$ cat config.mk
export PLATFORM = ihp-sg13g2
export DESIGN_NAME = calc_result_display
export DESIGN_NICKNAME = d
export VERILOG_FILES = /design/src/rtl/calc_result_display.sv
export SDC_FILE = /design/constraint.sdc
export NUM_CORES = 1
export LEC_CHECK = 0
export ABC_AREA = 1
export BUFFER_PORTS_ARGS = -buffer_cell sg13g2_buf_2
export CAP_MARGIN = 20
export CORE_ASPECT_RATIO = 2
export CORE_MARGIN = 20
export CORE_UTILIZATION = 38
export CTS_CLUSTER_DIAMETER = 40
export DETAILED_ROUTE_END_ITERATION = 12
export GPL_TIMING_DRIVEN = 0
export PLACE_DENSITY_LB_ADDON = 0.2
export SLEW_MARGIN = 25
export SYNTH_ARGS = -nofsm -noshare
export SYNTH_HDL_FRONTEND = slang
export SYNTH_SLANG_ARGS = --single-unit
$ cat constraint.sdc
create_clock -name clk -period 3.2 [get_ports clk]
set_clock_uncertainty 0.1 [all_clocks]
set_input_delay 0.48 -clock clk [delete_from_list [all_inputs] [get_ports clk]]
set_output_delay 0.48 -clock clk [all_outputs]
set_load 0.03 [all_outputs]
$ cat src/rtl/calc_result_display.sv
// Result display stage: converts a 7-bit calculator result to 3 BCD digits with a
// sequential double-dabble engine and scans them onto a multiplexed 7-segment display.
module calc_result_display #(
    parameter int unsigned REFRESH_DIV = 16,
    parameter bit          ACTIVE_LOW  = 1'b1
) (
    input  logic       clk,
    input  logic       reset,
    input  logic       load,
    input  logic [6:0] value,
    output logic       busy,
    output logic       valid,
    output logic [3:0] bcd_hundreds,
    output logic [3:0] bcd_tens,
    output logic [3:0] bcd_ones,
    output logic [6:0] seg,
    output logic [2:0] an
);

    typedef enum logic {
        IDLE,
        SHIFT
    } state_e;

    localparam logic [15:0] REFRESH_LAST = 16'(REFRESH_DIV - 1);
    localparam logic [6:0]  SEG_OFF      = ACTIVE_LOW ? 7'h7F : 7'h00;
    localparam logic [2:0]  AN_OFF       = ACTIVE_LOW ? 3'b111 : 3'b000;

    state_e      state_q, state_d;
    logic [2:0]  count_q, count_d;
    logic [6:0]  shift_q, shift_d;
    logic [11:0] scratch_q, scratch_d;
    logic        pend_q, pend_d;
    logic [6:0]  pend_val_q, pend_val_d;
    logic        valid_q, valid_d;
    logic [11:0] bcd_q, bcd_d;
    logic [15:0] refresh_q, refresh_d;
    logic [1:0]  idx_q, idx_d;
    logic [6:0]  seg_q, seg_d;
    logic [2:0]  an_q, an_d;

    logic [11:0] adj;
    logic [3:0]  digit;
    logic        digit_en;
    logic [2:0]  an_onehot;

    function automatic logic [3:0] add3(input logic [3:0] nib);
        return (nib >= 4'd5) ? nib + 4'd3 : nib;
    endfunction

    function automatic logic [6:0] seg_code(input logic [3:0] d);
        case (d)
            4'd0:    return 7'b0111111;
            4'd1:    return 7'b0000110;
            4'd2:    return 7'b1011011;
            4'd3:    return 7'b1001111;
            4'd4:    return 7'b1100110;
            4'd5:    return 7'b1101101;
            4'd6:    return 7'b1111101;
            4'd7:    return 7'b0000111;
            4'd8:    return 7'b1111111;
            4'd9:    return 7'b1101111;
            default: return 7'b0000000;
        endcase
    endfunction

    // Conversion engine: one add-3/shift iteration per clock, commit on the seventh.
    always_comb begin
        // NOTE: every signal gets a default before the case so no path leaves it unassigned (no latch).
        state_d    = state_q;
        count_d    = count_q;
        shift_d    = shift_q;
        scratch_d  = scratch_q;
        pend_d     = pend_q;
        pend_val_d = pend_val_q;
        valid_d    = valid_q;
        bcd_d      = bcd_q;
        adj        = {add3(scratch_q[11:8]), add3(scratch_q[7:4]), add3(scratch_q[3:0])};

        case (state_q)
            IDLE: begin
                if (load) begin
                    shift_d   = value;
                    scratch_d = '0;
                    count_d   = '0;
                    state_d   = SHIFT;
                end
            end
            SHIFT: begin
                scratch_d = {adj[10:0], shift_q[6]};
                shift_d   = {shift_q[5:0], 1'b0};
                count_d   = count_q + 3'd1;
                if (count_q == 3'd6) begin
                    bcd_d   = {adj[10:0], shift_q[6]};
                    valid_d = 1'b1;
                    // A fresh load at the commit edge takes precedence over the held one.
                    if (load) begin
                        shift_d   = value;
                        scratch_d = '0;
                        count_d   = '0;
                    end else if (pend_q) begin
                        shift_d   = pend_val_q;
                        scratch_d = '0;
                        count_d   = '0;
                        pend_d    = 1'b0;
                    end else begin
                        state_d = IDLE;
                    end
                end else if (load) begin
                    pend_d     = 1'b1;
                    pend_val_d = value;
                end
            end
            default: state_d = IDLE;
        endcase
    end

    // Display scan: registered outputs follow the index and committed digits by one clock.
    always_comb begin
        refresh_d = (refresh_q == REFRESH_LAST) ? 16'd0 : refresh_q + 16'd1;
        idx_d     = idx_q;
        if (refresh_q == REFRESH_LAST) begin
            idx_d = (idx_q == 2'd2) ? 2'd0 : idx_q + 2'd1;
        end

        an_onehot = 3'b001 << idx_q;
        case (idx_q)
            2'd0: begin
                digit    = bcd_q[3:0];
                digit_en = valid_q;
            end
            2'd1: begin
                digit    = bcd_q[7:4];
                digit_en = valid_q && (bcd_q[11:8] != 4'd0 || bcd_q[7:4] != 4'd0);
            end
            2'd2: begin
                digit    = bcd_q[11:8];
                digit_en = valid_q && (bcd_q[11:8] != 4'd0);
            end
            default: begin
                digit    = 4'd0;
                digit_en = 1'b0;
            end
        endcase

        if (digit_en) begin
            seg_d = ACTIVE_LOW ? ~seg_code(digit) : seg_code(digit);
            an_d  = ACTIVE_LOW ? ~an_onehot : an_onehot;
        end else begin
            seg_d = SEG_OFF;
            an_d  = AN_OFF;
        end
    end

    always_ff @(posedge clk) begin
        // NOTE: state registers use non-blocking assignments so all flops update together.
        if (!reset) begin
            state_q    <= IDLE;
            count_q    <= '0;
            shift_q    <= '0;
            scratch_q  <= '0;
            pend_q     <= 1'b0;
            pend_val_q <= '0;
            valid_q    <= 1'b0;
            bcd_q      <= '0;
            refresh_q  <= '0;
            idx_q      <= '0;
            seg_q      <= SEG_OFF;
            an_q       <= AN_OFF;
        end else begin
            state_q    <= state_d;
            count_q    <= count_d;
            shift_q    <= shift_d;
            scratch_q  <= scratch_d;
            pend_q     <= pend_d;
            pend_val_q <= pend_val_d;
            valid_q    <= valid_d;
            bcd_q      <= bcd_d;
            refresh_q  <= refresh_d;
            idx_q      <= idx_d;
            seg_q      <= seg_d;
            an_q       <= an_d;
        end
    end

    assign busy         = (state_q == SHIFT);
    assign valid        = valid_q;
    assign bcd_hundreds = bcd_q[11:8];
    assign bcd_tens     = bcd_q[7:4];
    assign bcd_ones     = bcd_q[3:0];
    assign seg          = seg_q;
    assign an           = an_q;

endmodule

==> impl_metrics.ini, run 1 <==
[clock_tree]
cts.sinks = 72
cts_hold_buffers = 0
clk_path_buf_depth = 2
htree_levels = 4
cts_resized = 0
numCtsBuffers = 17
root_buffer = buf_8
clk_latency_ns = 0.30
cts_tree = built
path_clk_slew_ns = 0.03
post-cts-setup-buffers = 0

[placed_design]
hpwl_microns = 9610
place_ws_ns = 1.38
portBuffers = 33
gp_congestion = 0.491

[route]
wl_metal4_microns = 643
metal2_length_microns = 7140
vias_per_cell = 5.35
dr_wl_metal3_microns = 4230
wire_per_inst_microns = 21.8
first_pass_iters = 4
drtIter0Drc = 122
drcViolationCount = 0
dr.max_layer_used = Metal4
via_count = 2953
ant_nets = 0
routed_wl_microns = 12000

[worst_hold_path]
hold_path_class = reg2reg
worstHoldPathCells = 1
min_from = refresh_q[0]
whs_endpoint = refresh_q[0]

[critical_path]
reg2reg_to = shift_q[4]
startpoint_type = flop
crit_path_cell_trace = nand2_1 -> nor2_1 -> inv_1 -> o21ai_1 -> buf_1 -> a21oi_1 -> buf_1 -> buf_1 -> nand2b_1 -> nand3_1 -> a21oi_1
critical-path-top-delay-family = buffers and inverters
reg2reg_slack_ns = 1.54
arrival_ns = 1.72
critPathSlowestCell = dfrbpq_1
crit_buf_inv = 4
r2r-start = count_q[1]
critPathMaxStageDelay_ns = 0.21
required_ns = 3.26
worstSetupPathType = reg2reg
cpMostUsedCell = buf_1
worst_r2r_path_depth = 11
crit_fanout = 8
critPathCaptureType = flop

[pwr]
p_switching_mw = 0.363
vdd_drop_max_mv = 2.72
pwr-share-clk_pct = 44.9
swShare_pct = 15.4
p_total_mw = 2.36
p_comb_share_pct = 3.0
seq_power_share_pct = 52.1
power_density_nw_per_um2 = 295
p_leak_nw = 544
p_int_mw = 2.00

[final_layout]
nets = 556
num_antenna_cells = 0
drive_above_1_share_pct = 10.3
ff_latch_area_sq_um = 3530
syn2layout_area_growth_pct = 27.0
num-fill-cells = 959
multi_input_area_sq_um = 2390

[yosys]
ys_types = 23
synth_comb_area_leader = simple AND/OR/NAND/NOR gates
synthDominantCellAreaShare_pct = 55.9
syn_area_sq_um = 6310
synth-xor-area-share_pct = 1.38
synth-main-ff-cell = dfrbpq_1
yosysWarningCount = 1
syn_inst = 410
synthMuxAreaShare_pct = 0
yosysMostFrequentCell = dfrbpq_1
yosys.area_share.simple_pct = 22.3
synth-compound-area-share_pct = 14.1
seq_area_frac_synth_pct = 55.9
synth_common_cells = 72 x dfrbpq_1, 51 x inv_1, 50 x nor2_1
synth-seq-cells = 72
synth_top_cell_by_area = dfrbpq_1
netlist_top_cells_area = dfrbpq_1 56%, a21oi_1 6.9%, o21ai_1 6.2%, nor2_1 5.7%, nand2_1 5.1%
syn_area_per_cell_sq_um = 15.4

[floorplan]
row_count = 47
n_tap_cell = 0
boundaryPins = 34
design.core.area_sq_um = 16100
die_w_microns = 131
die_h_microns = 222
die_area_sq_um = 29200
start_util_pct = 39.2

[global_route]
grt_pass1_wl_microns = 19200
overflow = 0
first_global_vias = 2896
grt_max_degree = 17
grt_util_all_layers_pct = 6.20
antenna_found_initial = 0

[flow_run]
drv_cap = 0

[sta]
tns_ns = 0
post-route-period-util_pct = 51.8
max_freq_mhz = 603
drv_fanout = 1
fin_crit_ns = 1.66
worst_slew_pin_slew_ns = 0.339
setup_viol = 0
rsz0062_at_grt = no
hold_viol = 0
slew_violations = 0
maxSlewHeadroom_pct = 86.5
setup_slack_ns = 1.54

[outcome]
failed_checks = fanout limit
status = finished, violations left
logic make-up (layout without fill, tap and decap cells):
kind of cell    after synthesis  count (layout)
buf+inv                      67             138
other cells                   1              72
simple gates                167             167
xor+xnor                      6               6
flops                        72              72
compound gates               97              97
cell type report:
| type | count | share of cell area (%) |
|---|---|---|
| Clock inverter | 8 | 0.543 |
| Sequential cell | 72 | 44.0 |
| Clock buffer | 17 | 9.35 |
| Inverter | 51 | 3.46 |
| Multi-Input combinational cell | 270 | 29.8 |
| Tie cell | 72 | 6.52 |
| Timing Repair Buffer | 46 | 4.91 |
| Buffer | 16 | 1.45 |
cell usage in the layout (no fill, tap or decap):
cell,Yosys,layout
inv_1,51,59
xor2_1,3,3
nand4_1,2,2
a21oi_1,48,48
nor2_1,50,50
nand2_2,2,2
nor2b_2,1,1
nand2b_2,1,1
and2_1,2,2
dfrbpq_1,72,72
nand2_1,44,44
buf_8,0,1
buf_1,16,29
nand2b_1,22,22
nor3_1,16,16
buf_16,0,16
a22oi_1,6,6
nor4_1,4,4
buf_2,0,33
nor2b_1,6,6
tiehi,1,72
xnor2_1,3,3
and3_1,5,5
nor3_2,3,3
o21ai_1,43,43
nand3_1,9,9
power groups by stage:
| stage | combinational (mW) | sequential [mW] | clock, mW |
|---|---|---|---|
| after floorplan | 0.0445 | 1.24 | 0 |
| after global placement | 0.0629 | 1.24 | 0 |
| after detailed placement | 0.0687 | 1.24 | 0 |
| after CTS | 0.0692 | 1.23 | 1.08 |
| after global routing | 0.0796 | 1.23 | 1.12 |
| final | 0.0699 | 1.23 | 1.06 |
metal layers:
layer,vias up,global-route usage (%)
Metal2,1268,18.2
Metal5,-,0
Metal3,69,7.80
Metal1,1616,-
Metal4,0,0.295
flip-flops by register name (all words and copies together) (netlist names):
name / count
pend_val_q: 7
an: 3
bcd_q: 12
refresh_q: 16
count_q: 3
scratch_q: 12
seg: 7
idx_q: 2
shift_q: 7
pend_q: 1
valid: 1
busy: 1
worst max-delay path by stage:
| stage | start | endpoint | slack [ns] | cells past startpoint |
|---|---|---|---|---|
| floorplan | refresh_q[0] | refresh_q[15] | 1.79 | 9 |
| global placement | load | shift_q[4] | 1.52 | 6 |
| detailed placement | load | shift_q[4] | 1.38 | 10 |
| CTS | count_q[1] | shift_q[4] | 1.51 | 11 |
| global route | count_q[1] | shift_q[2] | 1.31 | 11 |
| finish | count_q[1] | shift_q[4] | 1.54 | 11 |
metrics by stage:
step	hold slack, ns	instance area, sq um	util (%)	std cells
detailed placement	0.180	7220	44.8	527
floorplan	0.158	6830	-	481
global placement	0.171	7130	44.2	514
global route	0.214	8020	49.7	552
CTS	0.195	8020	49.7	552
finish	0.192	8020	49.7	552
No activity file was read; power rests on OpenSTA's default activity.
==> inputs of run 2 (changes only) <==
ABC_AREA = 0   (was 1)
clock period = 1.4 ns   (was 3.2 ns; I/O delays follow)
==> run 2 against run 1 <==
The flow still finishes with violations (fanout limit). Wire length increased by 8.9%. Hold slack got worse by 0.18 ns. Clock-buffer cell count unchanged. Synthesized cell count increased by 1.7%. Critical path type unchanged. Largest cell class unchanged. Largest power group unchanged.
==> impl_metrics.ini, run 2 <==
[flow_run]
drv_cap = 0

[floorplan]
n_tap_cell = 0
start_util_pct = 38.8
design.core.area_sq_um = 17400
die_area_sq_um = 30700
die_w_microns = 134
row_count = 49
die_h_microns = 229
boundaryPins = 34

[placed_design]
portBuffers = 32
hpwl_microns = 10100
dpl_cell_area_sq_um = 7710
gp_congestion = 0.484

[critical_path]
arrival_ns = 1.40
cp-startpoint = count_q[0]
critPathCaptureType = flop
required_ns = 1.45
startpoint_type = flop
worstSetupPathType = reg2reg
crit_fanout = 8
r2r-start = count_q[0]

[sta]
worst_slew_pin_slew_ns = 0.394
hold_viol = 0
post-route-period-util_pct = 96.0
worst_hold_slack_ns = 0.0163
fin_crit_ns = 1.34
max_freq_mhz = 744
drv_fanout = 1
slew_violations = 0
setup_viol = 0
maxSlewHeadroom_pct = 84.3
tns_ns = 0

[outcome]
failed_checks = fanout limit
status = finished, violations left

[clock_tree]
root_buffer = buf_8
cts.sinks = 72
path_clk_slew_ns = 0.03
clk_path_buf_depth = 2
clk_latency_ns = 0.29
htree_levels = 4
cts_tree = built
numCtsBuffers = 17

[final_layout]
syn2layout_area_growth_pct = 29.5
nets = 585
fin_area_sq_um = 8760
mostFrequentLayoutCells = 77 x nor2_1, 72 x tiehi, 69 x dfrbpq_1
final_common_cell = nor2_1
largest_reg_flops = 16
fin_util_pct = 50.3
drive_above_1_share_pct = 15.7
largest-register = refresh_q
num_antenna_cells = 0
ff_latch_area_sq_um = 3530
num-fill-cells = 1046
reg_top3 = refresh_q x16, bcd_q x12, scratch_q x12
multi_input_area_sq_um = 2860

[global_route]
grt_pass1_wl_microns = 20300
grt.metal4_usage_pct = 0
grt_util_all_layers_pct = 6.18
antenna_found_initial = 0
grt.metal3_usage_pct = 7.87
first_global_vias = 3071
grt_max_degree = 17
overflow = 0
grt_use_metal2_pct = 18.1
busiest_layer = Metal2

[route]
drtIter0Drc = 263
routed_wl_microns = 13100
metal2_length_microns = 7760
wire_per_inst_microns = 22.5
ant_nets = 0
vias_per_cell = 5.57
first_pass_iters = 4
via_count = 3236
dr_wl_metal3_microns = 4890
wl_metal4_microns = 424
drcViolationCount = 0

[yosys]
syn_area_sq_um = 6760
yosysWarningCount = 1
synth-seq-cells = 72
synth-main-ff-cell = dfrbpq_1
netlist_top_cells_area = dfrbpq_1 52%, nor2_1 8.3%, o21ai_1 6.2%, a21oi_1 4.8%, nand2_1 3.0%
syn_inst = 417
ys_types = 35
synth_top_cell_by_area = dfrbpq_1
seq_area_frac_synth_pct = 52.2
syn_area_per_cell_sq_um = 16.2
synthDominantCellAreaShare_pct = 52.2
yosysMostFrequentCell = nor2_1
synth_common_cells = 77 x nor2_1, 72 x dfrbpq_1, 46 x o21ai_1

[pwr]
power_density_nw_per_um2 = 620
p_leak_nw = 585
p_total_mw = 5.43
vdd_drop_max_mv = 7.29

[worst_hold_path]
hold_path_class = in2reg
min_from = reset
run 2: cell count changes after synthesis, sizes merged, moves of 5 or more:
cell    previous run  this run
a21o               0         5
a21oi             48        36
a22oi              6        14
and2               2         8
buf               16        22
inv               51        18
mux2               0         9
nand2             46        29
nand2b            23        10
nor2              50        79
nor3              19        14
or2                0         6
xor2               3        12
run 2: final timing paths:
| path | endpoint | slack, ns | depth (start not counted) |
|---|---|---|---|
| worst min-delay path | idx_q[0] | 0.02 | 3 |
| worst max register to register | shift_q[2] | 0.06 | 10 |
| worst max-delay path | shift_q[2] | 0.06 | 10 |
| worst min register to register | shift_q[3] | 0.19 | 2 |
run 2: cells by family (layout without fill, tap and decap cells):
kind of cell,Yosys count,count (layout),synth area share [%]
buf+inv,40,133,5.45
xor+xnor,18,18,3.86
other cells,1,72,0.107
simple gates,175,175,21.5
flops,72,72,52.2
compound gates,102,102,14.4
mux,9,9,2.52
run 2: worst max-delay path: stages, from the launching register on:
cell	delay [ns]
dfrbpq_2	0.19
nand3b_1	0.12
buf_4	0.10
buf_8	0.08
o21ai_1	0.09
buf_2	0.11
buf_8	0.07
buf_8	0.07
buf_16	0.07
o21ai_1	0.07
o21ai_1	0.12
run 2: what timing repair did:
item | 4_1_cts | 5_1_grt
pin swaps | 4 | 9
setup endpoints to repair | 52 | 50
setup buffers | 7 | 10
hold buffers | 0 | 0
gates resized for setup | 15 | 13
gates cloned | 0 | 0
run 2: stage by stage:
step	std cells	setup slack [ns]
2_1_floorplan	488	0.199
3_5_place_dp	539	-0.400
6_report	581	0.0566
4_1_cts	571	0.00689
5_1_grt	581	-0.0281
3_3_place_gp	520	0.0211
run 2: final cells by class:
cell class              instances  share of cell area, %
clock inverters                 8                  0.497
plain buffers                  22                   3.19
repair buffers                 68                   7.70
inverters                      18                   1.12
tie cells                      72                   5.96
multi-input cells             304                   32.7
clock buffers                  17                   8.55
flip-flops and latches         72                   40.3
run 2: routing by layer:
layer | share of wire [%] | vias up
Metal1 | - | 1729
Metal2 | 59 | 1447
Metal3 | 37 | 60
Metal4 | 3.2 | 0
Metal5 | 0 | -
run 2: power breakdown:
part	switching (mW)	internal, mW	total [mW]
Sequential	0.0215	2.79	2.82
Clock	0.702	1.72	2.43
Combinational	0.120	0.0728	0.193
Total	0.844	4.59	5.43
==> inputs of run 3 (changes only) <==
CORE_ASPECT_RATIO = default   (was 2)
CORE_MARGIN = default   (was 20)
TNS_END_PERCENT = 1   (was default)
==> run 3 against run 2 <==
The flow still finishes with violations (fanout limit). Via count is 2.1% lower. Critical path depth is 2 lower. Clock power is 41% lower. Sequential share of layout area is 1.6 points higher. Global-route usage is 0.059 points lower. Wire length is 4.4% lower.
==> impl_metrics.ini, run 3 (synthesis results as in run 2) <==
[route]
dr_wl_metal3_microns = 5640
wire_per_inst_microns = 21.6
drcViolationCount = 0
metal2_length_microns = 6540
drtIter0Drc = 132
ant_nets = 0
routed_wl_microns = 12500
first_pass_iters = 4
vias_per_cell = 5.46
wl_metal4_microns = 320
via_count = 3167

[final_layout]
num_antenna_cells = 0
largest-register = refresh_q
drive_above_1_share_pct = 15.7
nets = 584
mostFrequentLayoutCells = 77 x nor2_1, 72 x tiehi, 70 x dfrbpq_1
syn2layout_area_growth_pct = 24.5
largest_reg_flops = 16
fin_util_pct = 49.3
fin_area_sq_um = 8420
reg_top3 = refresh_q x16, bcd_q x12, scratch_q x12
final_common_cell = nor2_1

[clock_tree]
clk_latency_ns = 0.33
clk_path_buf_depth = 2
cts.sinks = 72
htree_levels = 4
root_buffer = buf_4
path_clk_slew_ns = 0.03
numCtsBuffers = 17
cts_tree = built

[sta]
worst_hold_slack_ns = 0.0177
fin_crit_ns = 1.33
worst_slew_pin_slew_ns = 0.399
hold_viol = 0
maxSlewHeadroom_pct = 84.1
setup_viol = 0
drv_fanout = 1
slew_violations = 0
max_freq_mhz = 753
post-route-period-util_pct = 94.9
rsz0062_at_grt = yes

[critical_path]
crit_buf_inv = 3
critPathCaptureType = flop
required_ns = 1.51
critical-path-top-delay-family = buffers and inverters
arrival_ns = 1.44
crit_path_cell_trace = buf_16 -> buf_2 -> mux2_2 -> a22oi_1 -> buf_2 -> and2_1 -> a22oi_1 -> nand3_1
crit_fanout = 8
critPathSlowestCell = dfrbpq_2
critPathMaxStageDelay_ns = 0.21
startpoint_type = flop
worstSetupPathType = reg2reg

[global_route]
antenna_found_initial = 0
first_global_vias = 3148
grt_pass1_wl_microns = 19500
grt_max_degree = 17
grt_util_all_layers_pct = 6.12
overflow = 0

[placed_design]
dpl_cell_area_sq_um = 7710
hpwl_microns = 9440
gp_congestion = 0.464
portBuffers = 32

[floorplan]
boundaryPins = 34
start_util_pct = 39.6
die_w_microns = 168
n_tap_cell = 0
row_count = 34
die_h_microns = 168
design.core.area_sq_um = 17100
die_area_sq_um = 28400

[pwr]
p_total_mw = 4.45
vdd_drop_max_mv = 6.12
seq_power_share_pct = 63.2
p_comb_share_pct = 4.3
pwr-share-clk_pct = 32.5
swShare_pct = 15.9
power_density_nw_per_um2 = 528
p_switching_mw = 0.706
p_leak_nw = 580
p_int_mw = 3.74

[outcome]
failed_checks = fanout limit
status = finished, violations left

[flow_run]
drv_cap = 0

[worst_hold_path]
hold_path_class = in2reg
run 3: cell count changes in the layout (fill, tap and decap cells not counted), sizes merged:
cell,previous run,this run
buf,107,102
dlygate4sd3,0,4
run 3: final timing paths:
path | startpoint | to | slack, ns | depth (start not counted)
worst min-delay path | value[5] | pend_val_q[5] | 0.02 | 5
worst max register to register | idx_q[1] | seg[6] | 0.07 | 8
worst min register to register | shift_q[1] | shift_q[1] | 0.19 | 2
worst max-delay path | idx_q[1] | seg[6] | 0.07 | 8
run 3: what timing repair did:
item                                    4_1_cts  5_1_grt
pin swaps                                     1        3
endpoints found under the hold margin         2        2
endpoints found under the setup margin       41       50
gates resized for setup                      13       14
setup buffers                                 3        9
hold buffers                                  2        2
run 3: layer usage:
| metal | share of wire (%) | global-route usage (%) |
|---|---|---|
| Metal2 | 52 | 14.8 |
| Metal3 | 45 | 10.1 |
| Metal4 | 2.6 | 0 |
| Metal5 | 0.11 | 0 |
run 3: power by group through the flow:
| stage | Clock (mW) | Sequential (mW) | Combinational, mW |
|---|---|---|---|
| 4_1_cts | 1.49 | 2.81 | 0.175 |
| 2_1_floorplan | 0 | 2.83 | 0.109 |
| 6_report | 1.44 | 2.81 | 0.190 |
| 3_5_place_dp | 0 | 2.84 | 0.163 |
| 5_1_grt | 1.59 | 2.81 | 0.213 |
| 3_3_place_gp | 0 | 2.84 | 0.150 |
run 3: through the flow:
stage | worst slack [ns] | cells | TNS [ns]
floorplan | 0.199 | 488 | 0
global placement | 0.0132 | 520 | 0
detailed placement | -0.321 | 539 | -11.18
CTS | 0.00345 | 569 | 0
global route | -0.0130 | 580 | -0.0223
finish | 0.0719 | 580 | 0
run 3: worst reg2reg max path: stages (launching register included):
cell	delay, ns
dfrbpq_2	0.21
buf_16	0.08
buf_2	0.13
mux2_2	0.21
a22oi_1	0.09
buf_2	0.13
and2_1	0.13
a22oi_1	0.08
nand3_1	0.05
run 3: layout make-up:
cell class,instances,area [sq um]
Fill cell,1016,8670
Clock inverter,8,43.5
Multi-Input combinational cell,304,2890
Clock buffer,17,392
Inverter,18,98.0
Sequential cell,72,3530
Buffer,22,279
Timing Repair Buffer,67,666
Tie cell,72,523
